The PDK used here is ASAP7 with modified .lib files: the timing, capacitance and power values were changed, while the .lef, .gds and wire RC files are unchanged. All results below are for the modified .lib, and differ from what the original PDK gives.

`src/rtl/keyrep_pkg.sv`:
```
// Shared types and constants for the PS/2 key-repeat controller.
// Holds the scan-code decoder states, the PS/2 prefix bytes and the default arrow-key codes.
package keyrep_pkg;

   typedef enum logic [1:0] {
      IDLE,
      BRK,
      EXT,
      EXT_BRK
   } dec_state_t;

   localparam logic [7:0] PS2_BREAK = 8'hF0;
   localparam logic [7:0] PS2_EXT   = 8'hE0;

   localparam logic [7:0] KEY_LEFT  = 8'h6B;
   localparam logic [7:0] KEY_RIGHT = 8'h74;
   localparam logic [7:0] KEY_UP    = 8'h75;
   localparam logic [7:0] KEY_DOWN  = 8'h72;

   function automatic int max_int(input int a, input int b);
      return (a > b) ? a : b;
   endfunction

endpackage

```
`src/rtl/key_repeat_chan.sv`:
```
// One command channel: held flag, auto-repeat countdown and registered command pulse.
// held_next is exported so the parent can register any_held in the same cycle as held.
module key_repeat_chan
   import keyrep_pkg::*;
#(
   parameter int REPEAT_DELAY = 3,
   parameter int REPEAT_RATE  = 1
) (
   input  logic clock,
   input  logic reset,
   input  logic make_hit,
   input  logic break_hit,
   input  logic tick,
   output logic held,
   output logic cmd,
   output logic held_next
);

   localparam int CNT_W = $clog2(max_int(REPEAT_DELAY, REPEAT_RATE) + 1);
   localparam logic [CNT_W-1:0] DELAY_LOAD = CNT_W'(REPEAT_DELAY);
   localparam logic [CNT_W-1:0] RATE_LOAD  = CNT_W'(REPEAT_RATE);
   localparam logic [CNT_W-1:0] CNT_ONE    = CNT_W'(1);

   logic [CNT_W-1:0] cnt;
   logic [CNT_W-1:0] cnt_next;
   logic             cmd_next;

   // Break beats everything; a fresh make beats a coincident tick; keyboard typematic makes are dropped.
   always_comb begin
      held_next = held;
      cnt_next  = cnt;
      cmd_next  = 1'b0;
      if (break_hit) begin
         held_next = 1'b0;
         cnt_next  = '0;
      end else if (make_hit && !held) begin
         held_next = 1'b1;
         cmd_next  = 1'b1;
         cnt_next  = DELAY_LOAD;
      end else if (tick && held && (cnt != '0)) begin
         if (cnt == CNT_ONE) begin
            cmd_next = 1'b1;
            cnt_next = RATE_LOAD;
         end else begin
            cnt_next = cnt - CNT_ONE;
         end
      end
   end

   always_ff @(posedge clock) begin
      if (reset) begin
         held <= 1'b0;
         cmd  <= 1'b0;
         cnt  <= '0;
      end else begin
         held <= held_next;
         cmd  <= cmd_next;
         cnt  <= cnt_next;
      end
   end

endmodule

```
`src/rtl/key_repeat_ctrl.sv`:
```
// PS/2 scan-code decoder with per-channel held flags and programmable auto-repeat command pulses.
// Optional macro KEYREP_EXT_MATCH_EN: channels also require the E0 prefix state to equal KEY_EXT[i].
module key_repeat_ctrl
   import keyrep_pkg::*;
#(
   parameter int                    NUM_KEYS     = 4,
   parameter logic [NUM_KEYS*8-1:0] KEY_CODES    = {KEY_DOWN, KEY_UP, KEY_RIGHT, KEY_LEFT},
   parameter logic [NUM_KEYS-1:0]   KEY_EXT      = '1,
   parameter int                    TICK_DIV     = 5000000,
   parameter int                    REPEAT_DELAY = 3,
   parameter int                    REPEAT_RATE  = 1
) (
   input  logic                clock,
   input  logic                reset,
   input  logic                ps2_key_pressed,
   input  logic [7:0]          ps2_key_data,
   output logic [NUM_KEYS-1:0] key_held,
   output logic [NUM_KEYS-1:0] key_cmd,
   output logic                any_held,
   output logic [7:0]          last_code
);

   localparam int PRESC_W = $clog2(TICK_DIV + 1);
   localparam logic [PRESC_W-1:0] PRESC_LAST = PRESC_W'(TICK_DIV - 1);
   localparam logic [PRESC_W-1:0] PRESC_ONE  = PRESC_W'(1);

   dec_state_t          state;
   dec_state_t          state_next;
   logic                dec_make;
   logic                dec_break;
   logic                dec_ext;
   logic [PRESC_W-1:0]  presc;
   logic                tick;
   logic [NUM_KEYS-1:0] held_next;

   assign tick = (presc == PRESC_LAST);

   always_ff @(posedge clock) begin
      if (reset) begin
         state     <= IDLE;
         presc     <= '0;
         last_code <= 8'h00;
         any_held  <= 1'b0;
      end else begin
         state    <= state_next;
         presc    <= tick ? '0 : presc + PRESC_ONE;
         any_held <= |held_next;
         if (dec_make || dec_break) begin
            last_code <= ps2_key_data;
         end
      end
   end

   // Prefix bytes only move the state; any other byte completes a make or break and returns to IDLE.
   always_comb begin
      state_next = state;
      dec_make   = 1'b0;
      dec_break  = 1'b0;
      dec_ext    = 1'b0;
      if (ps2_key_pressed) begin
         case (state)
            IDLE: begin
               if (ps2_key_data == PS2_EXT)        state_next = EXT;
               else if (ps2_key_data == PS2_BREAK) state_next = BRK;
               else                                dec_make   = 1'b1;
            end
            EXT: begin
               if (ps2_key_data == PS2_BREAK)      state_next = EXT_BRK;
               else if (ps2_key_data == PS2_EXT)   state_next = EXT;
               else begin
                  dec_make   = 1'b1;
                  dec_ext    = 1'b1;
                  state_next = IDLE;
               end
            end
            BRK: begin
               if (ps2_key_data == PS2_EXT)        state_next = EXT_BRK;
               else if (ps2_key_data == PS2_BREAK) state_next = BRK;
               else begin
                  dec_break  = 1'b1;
                  state_next = IDLE;
               end
            end
            EXT_BRK: begin
               if ((ps2_key_data != PS2_EXT) && (ps2_key_data != PS2_BREAK)) begin
                  dec_break  = 1'b1;
                  dec_ext    = 1'b1;
                  state_next = IDLE;
               end
            end
            default: state_next = IDLE;
         endcase
      end
   end

`ifndef KEYREP_EXT_MATCH_EN
   logic unused_ext;
   assign unused_ext = ^{KEY_EXT, dec_ext};
`endif

   for (genvar i = 0; i < NUM_KEYS; i++) begin : g_chan
      logic code_hit;
`ifdef KEYREP_EXT_MATCH_EN
      assign code_hit = (ps2_key_data == KEY_CODES[8*i +: 8]) && (dec_ext == KEY_EXT[i]);
`else
      assign code_hit = (ps2_key_data == KEY_CODES[8*i +: 8]);
`endif

      key_repeat_chan #(
         .REPEAT_DELAY (REPEAT_DELAY),
         .REPEAT_RATE  (REPEAT_RATE)
      ) u_chan (
         .clock     (clock),
         .reset     (reset),
         .make_hit  (dec_make && code_hit),
         .break_hit (dec_break && code_hit),
         .tick      (tick),
         .held      (key_held[i]),
         .cmd       (key_cmd[i]),
         .held_next (held_next[i])
      );
   end

endmodule

```
`config.mk`:
```
export PLATFORM = asap7
export DESIGN_NAME = key_repeat_ctrl
export DESIGN_NICKNAME = d
export VERILOG_FILES = /design/src/rtl/keyrep_pkg.sv /design/src/rtl/key_repeat_chan.sv /design/src/rtl/key_repeat_ctrl.sv
export SDC_FILE = /design/constraint.sdc
export NUM_CORES = 1
export LEC_CHECK = 0
export BUFFER_PORTS_ARGS = -buffer_cell BUFx2_ASAP7_75t_R
export CAP_MARGIN = 20
export CORE_MARGIN = 1
export CORE_UTILIZATION = 58
export CORNER = TC
export CTS_CLUSTER_DIAMETER = 20
export DETAILED_ROUTE_END_ITERATION = 16
export GPL_TIMING_DRIVEN = 0
export PLACE_DENSITY = 0.86
export SYNTH_ARGS = -nofsm -noshare
export SYNTH_HDL_FRONTEND = slang
export SYNTH_SLANG_ARGS = --single-unit
export TC_NLDM_LIB_FILES = /design/modified/asap7sc7p5t_AO_RVT_TT_nldm_211120.lib /design/modified/asap7sc7p5t_INVBUF_RVT_TT_nldm_220122.lib /design/modified/asap7sc7p5t_OA_RVT_TT_nldm_211120.lib /design/modified/asap7sc7p5t_SIMPLE_RVT_TT_nldm_211120.lib /design/modified/asap7sc7p5t_SEQ_RVT_TT_nldm_220123.lib
```
`constraint.sdc`:
```
# times in ps, capacitances in fF
create_clock -name clock -period 527 [get_ports clock]
set_input_delay 131.75 -clock clock [delete_from_list [all_inputs] [get_ports clock]]
set_output_delay 131.75 -clock clock [all_outputs]
set_load 2 [all_outputs]
```
`asap7_excerpts/config.mk`:
```
# Excerpt of asap7/config.mk
# A value set with ?= is a default, which the design's own settings replace.
export DONT_USE_CELLS          = *x1p*_ASAP7* *xp*_ASAP7*
export DONT_USE_CELLS          += SDF* ICG*
export PLACE_DENSITY ?= 0.60
export MIN_ROUTING_LAYER       ?= M2
export MIN_CLK_ROUTING_LAYER   ?= M4
export MAX_ROUTING_LAYER       ?= M7
```
`asap7_excerpts/tech.lef`:
```
# Excerpt of asap7/lef/asap7_tech_1x_201209.lef
LAYER M2
  TYPE ROUTING ;
  DIRECTION HORIZONTAL ;
  WIDTH 0.018 ;
  PITCH 0.045 0.036 ;
END M2
LAYER M3
  TYPE ROUTING ;
  DIRECTION VERTICAL ;
  PITCH 0.036 ;
  WIDTH 0.018 ;
END M3
LAYER M4
  TYPE ROUTING ;
  DIRECTION HORIZONTAL ;
  PITCH 0.048 ;
  WIDTH 0.024 ;
END M4
LAYER M5
  TYPE ROUTING ;
  DIRECTION VERTICAL ;
  PITCH 0.048 ;
  WIDTH 0.024 ;
END M5
LAYER M6
  TYPE ROUTING ;
  DIRECTION HORIZONTAL ;
  PITCH 0.064 ;
  WIDTH 0.032 ;
END M6
LAYER M7
  TYPE ROUTING ;
  DIRECTION VERTICAL ;
  PITCH 0.064 ;
  WIDTH 0.032 ;
  TYPE ROUTING ;
  DIRECTION VERTICAL ;
END M7
# Excerpt of asap7/lef/asap7sc7p5t_28_R_1x_220121a.lef
SITE asap7sc7p5t
  CLASS CORE ;
  SIZE 0.054 BY 0.270 ;
END asap7sc7p5t
```
`asap7_excerpts/setRC.tcl`:
```
# Excerpt of asap7/setRC.tcl
# kohm/um and fF/um, for estimates until the routed wires are extracted.
set_layer_rc -layer M2 -resistance 4.62311E-02 -capacitance 1.84542E-01
set_layer_rc -layer M3 -resistance 3.63251E-02 -capacitance 1.53955E-01
set_layer_rc -layer M4 -resistance 2.03083E-02 -capacitance 1.89434E-01
set_layer_rc -layer M5 -resistance 1.93005E-02 -capacitance 1.71593E-01
set_layer_rc -layer M6 -resistance 1.18619E-02 -capacitance 1.76146E-01
set_layer_rc -layer M7 -resistance 1.25311E-02 -capacitance 1.47030E-01
set_wire_rc -signal -resistance 3.23151E-02 -capacitance 1.73323E-01
set_wire_rc -clock -resistance 5.13971E-02 -capacitance 1.44549E-01
```
`asap7_excerpts/modified/cells.lib`:
```
/* modified .lib (not the original values) */
/* An excerpt, not the whole library; the values are the modified ones that the flow read. It holds,
   for a selection of cell families, the type with the most total area after synthesis (run 1). It
   also covers part of the worst setup path after synthesis (run 1). Some of that path's arcs have
   their delay table, with only the index points near the path's slews and loads. Of an arc's
   conditions, only those that set its delay on the path are kept. The other tables are samples, cut
   to their first index points. All files have the units and conditions of the first. Other cells,
   attributes and tables are omitted. */
/* /design/modified/asap7sc7p5t_AO_RVT_TT_nldm_211120.lib (modified) */
library (asap7sc7p5t_AO_RVT_TT_nldm_211120) {
  delay_model : table_lookup;
  capacitive_load_unit (1,ff);
  leakage_power_unit : "1pW";
  time_unit : "1ps";
  voltage_unit : "1V";
  nom_voltage : 0.7;
  lu_table_template (delay_template_7x7_x1) {
    variable_1 : input_net_transition;
    variable_2 : total_output_net_capacitance;
  }
  cell (AOI21x1_ASAP7_75t_R) {
    area : 0.11664;
    leakage_power () {
      value : 253.918;
    }
    pin (Y) {
      direction : output;
      function : "(!A1 * !B) + (!A2 * !B)";
      timing () {
        related_pin : "A1";
        timing_sense : negative_unate;
        timing_type : combinational;
        cell_rise (delay_template_7x7_x1) {
          index_1 ("5, 10");
          index_2 ("0.36, 0.72, 1.44");
          values ( \
            "11.5958, 13.7644, 17.9313", \
            "13.3658, 15.5138, 19.7056" \
          );
        }
      }
    }
    pin (A1) {
      direction : input;
      capacitance : 0.979018;
    }
    pin (A2) {
      direction : input;
      capacitance : 0.847694;
    }
    pin (B) {
      direction : input;
      capacitance : 0.998246;
    }
  }
}
/* /design/modified/asap7sc7p5t_INVBUF_RVT_TT_nldm_220122.lib (modified) */
library (asap7sc7p5t_INVBUF_RVT_TT_nldm_211120) {
  lu_table_template (delay_template_7x7_x1) {
    variable_1 : input_net_transition;
    variable_2 : total_output_net_capacitance;
  }
  cell (BUFx2_ASAP7_75t_R) {
    area : 0.0729;
    leakage_power () {
      value : 174.625;
    }
    pin (Y) {
      direction : output;
      function : "A";
    }
    pin (A) {
      direction : input;
      capacitance : 0.59305;
    }
  }
  cell (BUFx3_ASAP7_75t_R) {
    area : 0.08748;
    pin (Y) {
      direction : output;
      function : "A";
      timing () {
        related_pin : "A";
        timing_sense : positive_unate;
        timing_type : combinational;
        cell_fall (delay_template_7x7_x1) {
          index_1 ("5, 10, 20, 40");
          index_2 ("1.44, 2.88, 5.76, 11.52");
          values ( \
            "19.6346, 22.2627, 26.698, 34.545", \
            "21.6328, 24.2684, 28.7018, 36.5755", \
            "25.9866, 28.599, 33.0079, 40.6818", \
            "33.3097, 36.058, 40.6131, 48.5161" \
          );
        }
      }
    }
    pin (A) {
      direction : input;
      capacitance : 0.698845;
    }
  }
  cell (INVx1_ASAP7_75t_R) {
    area : 0.04374;
    leakage_power () {
      value : 69.0644;
    }
    pin (Y) {
      direction : output;
      function : "!A";
      timing () {
        related_pin : "A";
        timing_sense : negative_unate;
        timing_type : combinational;
        cell_rise (delay_template_7x7_x1) {
          index_1 ("5, 10, 20");
          index_2 ("0.72, 1.44");
          values ( \
            "8.01229, 11.4158", \
            "10.0913, 13.4744", \
            "13.4481, 17.7116" \
          );
        }
      }
    }
    pin (A) {
      direction : input;
      capacitance : 0.52074;
    }
  }
}
/* /design/modified/asap7sc7p5t_OA_RVT_TT_nldm_211120.lib (modified) */
library (asap7sc7p5t_OA_RVT_TT_nldm_211120) {
  lu_table_template (delay_template_7x7_x1) {
    variable_1 : input_net_transition;
    variable_2 : total_output_net_capacitance;
  }
  cell (OAI21x1_ASAP7_75t_R) {
    area : 0.11664;
    leakage_power () {
      value : 211.528;
    }
    pin (Y) {
      direction : output;
      function : "(!A1 * !A2) + (!B)";
      timing () {
        related_pin : "A1";
        timing_sense : negative_unate;
        timing_type : combinational;
        cell_rise (delay_template_7x7_x1) {
          index_1 ("5, 10");
          index_2 ("0.72, 1.44");
          values ( \
            "13.5344, 17.2676", \
            "15.5217, 19.2924" \
          );
        }
      }
    }
    pin (A1) {
      direction : input;
      capacitance : 1.30151;
    }
    pin (A2) {
      direction : input;
      capacitance : 1.11442;
    }
    pin (B) {
      direction : input;
      capacitance : 1.46331;
    }
  }
}
/* /design/modified/asap7sc7p5t_SIMPLE_RVT_TT_nldm_211120.lib (modified) */
library (asap7sc7p5t_SIMPLE_RVT_TT_nldm_211120) {
  lu_table_template (delay_template_7x7_x1) {
    variable_1 : input_net_transition;
    variable_2 : total_output_net_capacitance;
  }
  power_lut_template (power_template_7x7_x1) {
    variable_1 : input_transition_time;
    variable_2 : total_output_net_capacitance;
  }
  cell (AND2x4_ASAP7_75t_R) {
    area : 0.1458;
    pin (Y) {
      direction : output;
      function : "(A * B)";
      timing () {
        related_pin : "B";
        timing_sense : positive_unate;
        timing_type : combinational;
        cell_rise (delay_template_7x7_x1) {
          index_1 ("5, 10, 20");
          index_2 ("2.88, 5.76");
          values ( \
            "34.9234, 41.6415", \
            "37.7345, 44.4295", \
            "43.7152, 50.3931" \
          );
        }
      }
    }
    pin (A) {
      direction : input;
      capacitance : 1.00236;
    }
    pin (B) {
      direction : input;
      capacitance : 0.966689;
    }
  }
  cell (AND3x1_ASAP7_75t_R) {
    area : 0.08748;
    leakage_power () {
      value : 217.642;
    }
    pin (Y) {
      direction : output;
      function : "(A * B * C)";
      internal_power () {
        related_pin : "C";
        rise_power (power_template_7x7_x1) {
          index_1 ("5, 10");
          index_2 ("0.72, 1.44, 2.88");
          values ( \
            "0.0788428, 0.0822821, 0.0859786", \
            "0.0762502, 0.0795318, 0.0832505" \
          );
        }
      }
    }
    pin (A) {
      direction : input;
      capacitance : 0.57796;
    }
    pin (B) {
      direction : input;
      capacitance : 0.541955;
    }
    pin (C) {
      direction : input;
      capacitance : 0.541244;
    }
  }
  cell (NAND2x1_ASAP7_75t_R) {
    area : 0.08748;
    leakage_power () {
      value : 176.997;
    }
    pin (Y) {
      direction : output;
      function : "(!A) + (!B)";
      timing () {
        related_pin : "A";
        timing_sense : negative_unate;
        timing_type : combinational;
        cell_rise (delay_template_7x7_x1) {
          index_1 ("5, 10, 20");
          index_2 ("0.72, 1.44");
          values ( \
            "11.5186, 14.8088", \
            "13.4227, 16.8209", \
            "17.4833, 20.8175" \
          );
        }
      }
      internal_power () {
        related_pin : "B";
        rise_power (power_template_7x7_x1) {
          index_1 ("5, 10");
          index_2 ("0.72, 1.44, 2.88");
          values ( \
            "0.11052, 0.114917, 0.118477", \
            "0.106172, 0.109617, 0.113601" \
          );
        }
      }
    }
    pin (A) {
      direction : input;
      capacitance : 0.821852;
    }
    pin (B) {
      direction : input;
      capacitance : 0.821975;
    }
  }
  cell (NOR3x1_ASAP7_75t_R) {
    area : 0.16038;
    leakage_power () {
      value : 156.456;
    }
    pin (Y) {
      direction : output;
      function : "(!A * !B * !C)";
      timing () {
        related_pin : "A";
        timing_sense : negative_unate;
        timing_type : combinational;
        cell_rise (delay_template_7x7_x1) {
          index_1 ("5, 10");
          index_2 ("0.72, 1.44");
          values ( \
            "10.5379, 13.9738", \
            "12.0866, 15.6178" \
          );
        }
      }
    }
    pin (A) {
      direction : input;
      capacitance : 1.06583;
    }
    pin (B) {
      direction : input;
      capacitance : 1.03535;
    }
    pin (C) {
      direction : input;
      capacitance : 1.00051;
    }
  }
  cell (OR3x1_ASAP7_75t_R) {
    area : 0.08748;
    leakage_power () {
      value : 118.544;
    }
    pin (Y) {
      direction : output;
      function : "(A) + (B) + (C)";
    }
    pin (A) {
      direction : input;
      capacitance : 0.490952;
    }
    pin (B) {
      direction : input;
      capacitance : 0.459041;
    }
    pin (C) {
      direction : input;
      capacitance : 0.459279;
    }
  }
  cell (OR5x1_ASAP7_75t_R) {
    area : 0.11664;
    pin (Y) {
      direction : output;
      function : "(A) + (B) + (C) + (D) + (E)";
      timing () {
        related_pin : "A";
        timing_sense : positive_unate;
        timing_type : combinational;
        cell_fall (delay_template_7x7_x1) {
          index_1 ("40, 80");
          index_2 ("0.72, 1.44");
          values ( \
            "59.9358, 65.7521", \
            "71.9233, 78.0979" \
          );
        }
      }
    }
    pin (A) {
      direction : input;
      capacitance : 0.428829;
    }
    pin (B) {
      direction : input;
      capacitance : 0.389824;
    }
    pin (C) {
      direction : input;
      capacitance : 0.388445;
    }
    pin (D) {
      direction : input;
      capacitance : 0.388968;
    }
    pin (E) {
      direction : input;
      capacitance : 0.419934;
    }
  }
  cell (XOR2x2_ASAP7_75t_R) {
    area : 0.16038;
    leakage_power () {
      value : 287.154;
    }
    pin (Y) {
      direction : output;
      function : "(A * !B) + (!A * B)";
      timing () {
        related_pin : "B";
        timing_sense : negative_unate;
        timing_type : combinational;
        when : "A";
        cell_rise (delay_template_7x7_x1) {
          index_1 ("10, 20, 40, 80");
          index_2 ("1.44, 2.88, 5.76");
          values ( \
            "49.3559, 54.8143, 64.1598", \
            "54.3447, 59.8025, 69.1757", \
            "62.8066, 68.3591, 77.7263", \
            "74.8823, 80.337, 89.6972" \
          );
        }
      }
    }
    pin (A) {
      direction : input;
      capacitance : 0.911629;
    }
    pin (B) {
      direction : input;
      capacitance : 0.962311;
    }
  }
}
/* /design/modified/asap7sc7p5t_SEQ_RVT_TT_nldm_220123.lib (modified) */
library (asap7sc7p5t_SEQ_RVT_TT_nldm_220123) {
  lu_table_template (delay_template_7x7) {
    variable_1 : input_net_transition;
    variable_2 : total_output_net_capacitance;
  }
  power_lut_template (passive_power_template_7x1) {
    variable_1 : input_transition_time;
  }
  cell (DFFHQNx1_ASAP7_75t_R) {
    area : 0.2916;
    leakage_power () {
      value : 496.232;
    }
    pin (QN) {
      direction : output;
      function : "IQN";
      timing () {
        related_pin : "CLK";
        timing_sense : non_unate;
        timing_type : rising_edge;
        cell_fall (delay_template_7x7) {
          index_1 ("5, 10, 20");
          index_2 ("2.88, 5.76");
          values ( \
            "83.1123, 100.633", \
            "85.5632, 103.085", \
            "90.1756, 107.702" \
          );
        }
      }
    }
    pin (CLK) {
      direction : input;
      capacitance : 0.512715;
      internal_power () {
        when : "(!D * !QN)";
        fall_power (passive_power_template_7x1) {
          index_1 ("5, 10");
          values ( \
            "0.407424, 0.404988" \
          );
        }
      }
    }
    pin (D) {
      direction : input;
      capacitance : 0.603528;
    }
    ff (IQN,IQNN) {
      clocked_on : "CLK";
      next_state : "!D";
    }
  }
}
```
(results with the modified .lib)
# --- Cells and area after synthesis (run 1), for the excerpt's cell types ---
synth_cell_usage:
  columns: ["lib_cell", "n", "area_um2"]
  rows:
  - ["DFFHQNx1", 49, 14.288]
  - ["NAND2x1", 26, 2.274]
  - ["AND3x1", 21, 1.837]
  - ["AOI21x1", 15, 1.750]
  - ["INVx1", 36, 1.575]
  - ["XOR2x2", 9, 1.443]
  - ["OR3x1", 14, 1.225]
  - ["OAI21x1", 10, 1.166]
  - ["BUFx2", 14, 1.021]
  - ["NOR3x1", 3, 0.481]
  - ["AND2x4", 2, 0.292]
  - ["BUFx3", 3, 0.262]
  - ["OR5x1", 2, 0.233]
  - ["types not in the excerpt (12)", 61, 6.094]
  - ["total", 265, 33.942]

# --- Worst setup path after synthesis (run 1), arc by arc ---
# Ideal clock, no wire load.
synth_path_start:
  kind: "register -> register"
  launch_clk_at_ps: 0.0
synth_path_arcs:
  columns: ["lib_cell", "pins", "edge_in_out", "in_slew_ps", "load_cap_fF", "arc_delay_ps"]
  rows:
  - ["DFFHQNx1", "CLK to QN", "rise to fall", 0.0, 3.69, 85.6]
  - ["OR5x1", "A to Y", "fall to fall", 56.5, 0.70, 64.7]
  - ["BUFx3", "A to Y", "fall to fall", 21.9, 4.00, 31.0]
  - ["OR4x1", "D to Y", "fall to fall", 16.4, 0.70, 51.5]
  - ["BUFx3", "A to Y", "fall to fall", 19.5, 4.50, 30.8]
  - ["OR3x1", "A to Y", "fall to fall", 17.5, 2.25, 47.7]
  - ["OR4x1", "D to Y", "fall to fall", 29.5, 1.48, 60.5]
  - ["XOR2x2", "B to Y", "fall to rise", 26.8, 0.97, 55.4]
  - ["AND2x4", "B to Y", "rise to rise", 15.7, 0.60, 35.9]
synth_path_end:
  t_arrival_ps: 463.2
  required_time_ps: 498.0
  slack_ps: 34.8

(results with the modified .lib)
==> reports/metrics.cfg, run 1 <==
[run_status]
status=complete, no violations

[drt]
firstDrtPassIters=4
drt_iter0_drc=50
wl_um=495
vias=2257
routedWlPerCell_um=1.387
viasPerCell=6.322
drc_errors=0
ant_nets=0

[worst_setup_path]
r2r_end=presc[22]
critPathMaxFanout=9
timing.rr.start=presc[0]
r2r_cells=8
ff2ff_setup_slack_ps=12
path_class=flop to flop
path_cells=OR5x1, BUFx3, OR4x1, BUFx3, OR3x1, OR4x1, XOR2x2, AND2x4
cp_top_family=simple AND/OR/NAND/NOR gates
critPathMaxStageDelay_ps=107
crit_slowest_cell=DFFHQNx1
worst-path-stages=8
cp-end-kind=flop
cp.arrival_ps=571
startpoint_type=flop
path_buf_inv=2
crit_path_start=presc[0]
critPathCapture=presc[22]
cp_data_required_time_ps=583

[place]
io_buffers=27
dpl.hpwl_um=383.8
routabilityCongestion=0.5235
placed_area_sq_um=37.54

[synthesis]
avgSynthCellArea_sq_um=0.1281
ys_ff_latch=49
ys_top_cells_by_area=DFFHQNx1, NAND2x1, AND3x1, AOI21x1, INVx1
yosysWarnings=1
netlist-cell-type-count=25
synth_common_cells=DFFHQNx1, INVx1, NAND2x1
synth_top_area_share_pct=42.10
yosysTopAreaCell=DFFHQNx1
synth_most_common_cell=DFFHQNx1
synth_cells=265
syn_nets=276
synth-async-reset-ratio_pct=0
yosysSeqAreaShare_pct=42.10
syn-cell-area_sq_um=33.94
synthFlopType=DFFHQNx1

[sta]
rsz0062_at_grt=no
max-slew-margin-rel_pct=70.36
period_share_pct=97.74
worst_pin_slew_ps=94.83
fin_crit_ps=515.1
hold_viol=0
setup_violations=0
fin_tns_setup_ps=0
fin_skew_ps=7.558
max_freq_ghz=1.942
drv_slew=0

[clocking]
h-tree-depth=2
clock_sinks=49
cts_setup_buffers=0
cts_tree=built
clock_latency_ps=72
clk_pin_slew_ps=58
clock_path_buffers=2
cts_buffers=5
cts.root.buffer_cell=BUFx2
cts-resized-gates=0
ctsHoldBuffers=0

[pwr]
powerDensity_mw_per_mm2=4063
ir_worst_vdd_mv=1.302
static-leakage-power_uw=0.06224

[floorplan]
dieArea_sq_um=93.10
fp.dieW_um=9.649
die_h_um=9.649
placementRows=28
start_util_pct=58.97
core-area_sq_um=57.56
ios=28

[grt]
grt_max_degree=17
grt_pass1_wl_um=870
grt_pass1_vias=2142
track_usage_pct=7.245
overflow=0
grt_busiest_layer=M2
grt_use_m4_pct=3.311
m2_usage_pct=16.84
m3_usage_pct=13.13

[final_layout]
finalNetCount=311
syn2layout_area_growth_pct=14.78
design_area_sq_um=38.96
layout-drive-gt1-share_pct=31.56
antenna_cells=0
final_core_util_pct=67.68

[flow_run]
maxCapViolCount=0

[min_path]
hold_class=primary input to flop

==> area by class of cell <==
cell class                      instances  area (sq um)
Buffer                                 17         1.283
Clock buffer                            8         1.327
Fill cell                             305         18.60
Inverter                               36         1.575
Multi-Input combinational cell        163         16.80
Sequential cell                        49         14.29
Tap cell                               56         1.633
Timing Repair Buffer                   28         2.056
==> cells in the final DEF (no fill, tap or decap), types with 2 or more instances in the layout <==
master	count
AND3x1	21
XOR2x2	9
OA21x2	8
NOR2x1	4
OA211x2	8
AO21x1	9
BUFx2	46
INVx1	36
BUFx16f	3
OR2x2	7
DFFHQNx1	49
OR3x1	14
AOI21x1	15
OR4x1	10
OAI21x1	10
OR5x1	2
NAND2x1	26
BUFx3	4
AND4x1	4
AND2x4	2
NOR3x1	3
AND2x2	7
==> per-layer routing <==
layer | share of wire [%] | vias to the layer above | routed length, um
M1 | - | 948 | -
M2 | 41 | 1195 | 202
M3 | 46 | 100 | 227
M4 | 10 | 14 | 50
M5 | 2.8 | 0 | 14
M6 | 0 | 0 | 0
M7 | 0 | - | 0
==> how the worst min path moves through the flow <==
stage                    start            to  slack [ps]  cells after the start
2_1_floorplan         presc[4]      presc[4]          95                      2
3_3_place_gp          presc[4]      presc[4]          98                      2
3_5_place_dp         presc[14]     presc[14]         100                      1
4_1_cts        ps2_key_data[6]  last_code[6]          85                      2
5_1_grt        ps2_key_data[5]  last_code[5]          82                      2
6_report       ps2_key_data[6]  last_code[6]          87                      2
==> cell families after synthesis <==
kind of cell    share of synthesized area [%]
compound gates                          16.41
buf+inv                                 8.419
flops                                   42.10
xor+xnor                                4.725
simple gates                            28.35
==> report_power, final <==
group / total (uW) / switching (uW) / internal, uW / leakage, uW
Combinational: 13.0 / 8.23 / 4.74 / 0.0365
Sequential: 80.2 / 1.24 / 79.0 / 0.0233
Clock: 65.1 / 40.0 / 25.0 / 0.00240
==> metrics by stage <==
step           setup slack, ps  power [uW]  hold WS (ps)  instances
3_3_place_gp             3.727       96.47         98.49        348
2_1_floorplan            34.84       93.14         95.48        265
6_report                 11.94       158.3         87.05        357
3_5_place_dp             5.885       96.62         100.3        348
5_1_grt                 0.1485       162.5         82.07        357
4_1_cts                  7.413       158.6         85.05        356
==> flip-flops by register name, indices dropped and copies added, names as in the netlist <==
signal,count
presc,23
g_chan.u_chan.cnt,8
last_code,8
g_chan.u_chan.cmd,4
g_chan.u_chan.held,4
any_held,1
state,1
Note: power is estimated with default switching activity, not from simulation.
==> run 2, diff against run 1 <==
- ABC_AREA: not set -> 1
- CORE_UTILIZATION: 58 -> 60
- PLACE_DENSITY: 0.86 -> 0.82
(results with the modified .lib)
==> run 2 against run 1 <==
Compared with the run above:
- clock power down 33%
- sequential share of layout area down 6.8 points
- area after synthesis up 31%
- core utilization up 0.33 points
==> reports/metrics.cfg, run 2 <==
[run_status]
status=complete, no violations

[flow_run]
maxCapViolCount=0

[drt]
vias=2676
wl_um=636
drc_errors=0
firstDrtPassIters=3
wl_m2_um=270
viasPerCell=5.843
m4WireLength_um=32
drt_iter0_drc=40
routedWlPerCell_um=1.389
wl_m3_um=309
ant_nets=0

[worst_setup_path]
cp_top_family=flip-flops
r2r_end=presc[12]
crit_slowest_cell=DFFHQNx1
critPathMaxFanout=5
cp_data_required_time_ps=395
critPathMaxStageDelay_ps=112
timing.rr.start=presc[0]
startpoint_type=flop
path_buf_inv=3
cp.arrival_ps=271
r2r_cells=8
path_class=flop to output port
cp-end-kind=output port
ff2ff_setup_slack_ps=148
path_cells=INVx1, BUFx2, BUFx2
crit_path_frequent_cell=BUFx2

[grt]
grt_max_degree=15
grt_pass1_wl_mm=1.111
track_usage_pct=7.558
grt_pass1_vias=2644
overflow=0

[sta]
drv_slew=0
fin_crit_ps=403.2
hold_viol=0
rsz0062_at_grt=no
max-slew-margin-rel_pct=72.13
fin_skew_ps=8.178
setup_violations=0
worst_pin_slew_ps=89.17
fin_tns_setup_ps=0
setup_ws_ps=123.8
period_share_pct=76.51
max_freq_ghz=2.480

[clocking]
clock_sinks=50
clk_pin_slew_ps=56
cts_tree=built
cts_buffers=5
cts_setup_buffers=0
cts.root.buffer_cell=BUFx2
ctsHoldBuffers=0
clock_path_buffers=2
clock_latency_ps=72
cts-resized-gates=0
h-tree-depth=2

[final_layout]
syn2layout_area_growth_pct=9.508
final_common_cell=NOR2x1
top_register=presc
antenna_cells=0
largest_register_ffs=23
fill_cells=399
layout-drive-gt1-share_pct=27.53
final_cell_mix=NOR2x1, INVx1, DFFHQNx1, NAND2x1, BUFx2
reg.largest.list=presc x23, g_chan.u_chan.cnt x8, last_code x8
finalNetCount=406

[floorplan]
core-area_sq_um=71.86
dieArea_sq_um=112.9
placementRows=31
fp.dieW_um=10.62
start_util_pct=62.10
ios=28
die_h_um=10.62

[pwr]
power_frac_comb_pct=14.6
seq_power_share_pct=56.0
swShare_pct=36.37
ir_worst_vdd_mv=0.9414
clkPwrFrac_pct=29.4
p_int_uw=94.98
p_switching_uw=54.33
powerDensity_mw_per_mm2=3057
static-leakage-power_uw=0.06945

[place]
routabilityCongestion=0.5328
dpl.hpwl_um=514
io_buffers=26
pre_cts_slack_ps=90.57

[synthesis]
synth_most_common_cell=NOR2x1
ys_top_cells_by_area=DFFHQNx1, NOR2x1, NAND2x1, NAND3x1, INVx1
yosysTopAreaCell=DFFHQNx1
yosysSeqAreaShare_pct=32.67
ys_ff_latch=50
syn_nets=373
synth_common_cells=NOR2x1, INVx1, DFFHQNx1
synth_cells=362
avgSynthCellArea_sq_um=0.1233
yosysWarnings=1
synth_top_area_share_pct=32.67
syn-cell-area_sq_um=44.63
synthFlopType=DFFHQNx1
synth-async-reset-ratio_pct=0
netlist-cell-type-count=28

[min_path]
whs_path_depth=1
hold_class=flop to flop
worst_hold_path.endpoint=presc[10]
holdCritStartpoint=presc[10]

-- run 2: worst max-delay path by stage --
| stage | endpoint | from | slack (ps) | depth (start not counted) |
|---|---|---|---|---|
| global route | key_held[2] | g_chan[2].u_chan.held | 112 | 3 |
| finish | key_held[2] | g_chan[2].u_chan.held | 124 | 3 |
| floorplan | any_held | ps2_key_data[2] | 151 | 11 |
| detailed placement | any_held | ps2_key_data[1] | 91 | 12 |
| global placement | any_held | ps2_key_data[1] | 91 | 12 |
| CTS | key_held[2] | g_chan[2].u_chan.held | 122 | 3 |
-- run 2: layout make-up --
| type | instances | area (sq um) | area share (%) |
|---|---|---|---|
| timing repair buffer | 26 | 1.895 | 3.878 |
| multi-input combinational | 233 | 26.10 | 53.40 |
| buffer | 12 | 0.9331 | 1.909 |
| sequential | 50 | 14.58 | 29.83 |
| clock buffer | 5 | 0.3645 | 0.7458 |
| inverter | 67 | 3.018 | 6.175 |
| tap | 62 | 1.808 | 3.699 |
| clock inverter | 3 | 0.1750 | 0.3580 |
-- run 2: metrics by stage --
stage               utilization (%)  hold slack (ps)  area, sq um  instances  total power [uW]
floorplan                         -            73.92        44.63        362             104.0
global placement              67.26            76.06        48.33        450             108.7
detailed placement            67.26            76.81        48.33        450             109.2
CTS                           68.01            75.68        48.87        458             150.2
global route                  68.01            76.70        48.87        458             154.5
finish                        68.01            75.10        48.87        458             149.4
-- run 2: cell families after synthesis --
kind of cell / Yosys count / share of synthesized area (%)
simple gates: 176 / 43.91
compound gates: 52 / 12.77
flops: 50 / 32.67
xor+xnor: 5 / 1.797
buf+inv: 79 / 8.853
-- run 2: power by group through the flow --
stage	clock network [uW]	logic (uW)	registers, uW
global route	47.5	23.1	83.9
detailed placement	0	21.8	87.3
CTS	44.5	22.0	83.7
finish	43.8	21.9	83.7
global placement	0	21.5	87.3
floorplan	0	16.9	87.1
-- run 2: per-layer routing --
metal	global-route usage, %	vias up	part of all wire, %
M4	2.177	23	5.0
M7	0	-	0
M3	15.23	73	49
M6	0	0	0
M1	-	1166	-
M2	16.73	1414	42
M5	2.567	0	3.6
-- run 2: worst reg2reg max path, stage delays in order (launching register included) --
cell	delay, ps
DFFHQNx1	102
NOR2x2	33
NAND3x2	30
NOR3x2	29
NAND3x2	42
NAND2x2	33
BUFx4f	44
NOR2x1	19
OA21x2	31
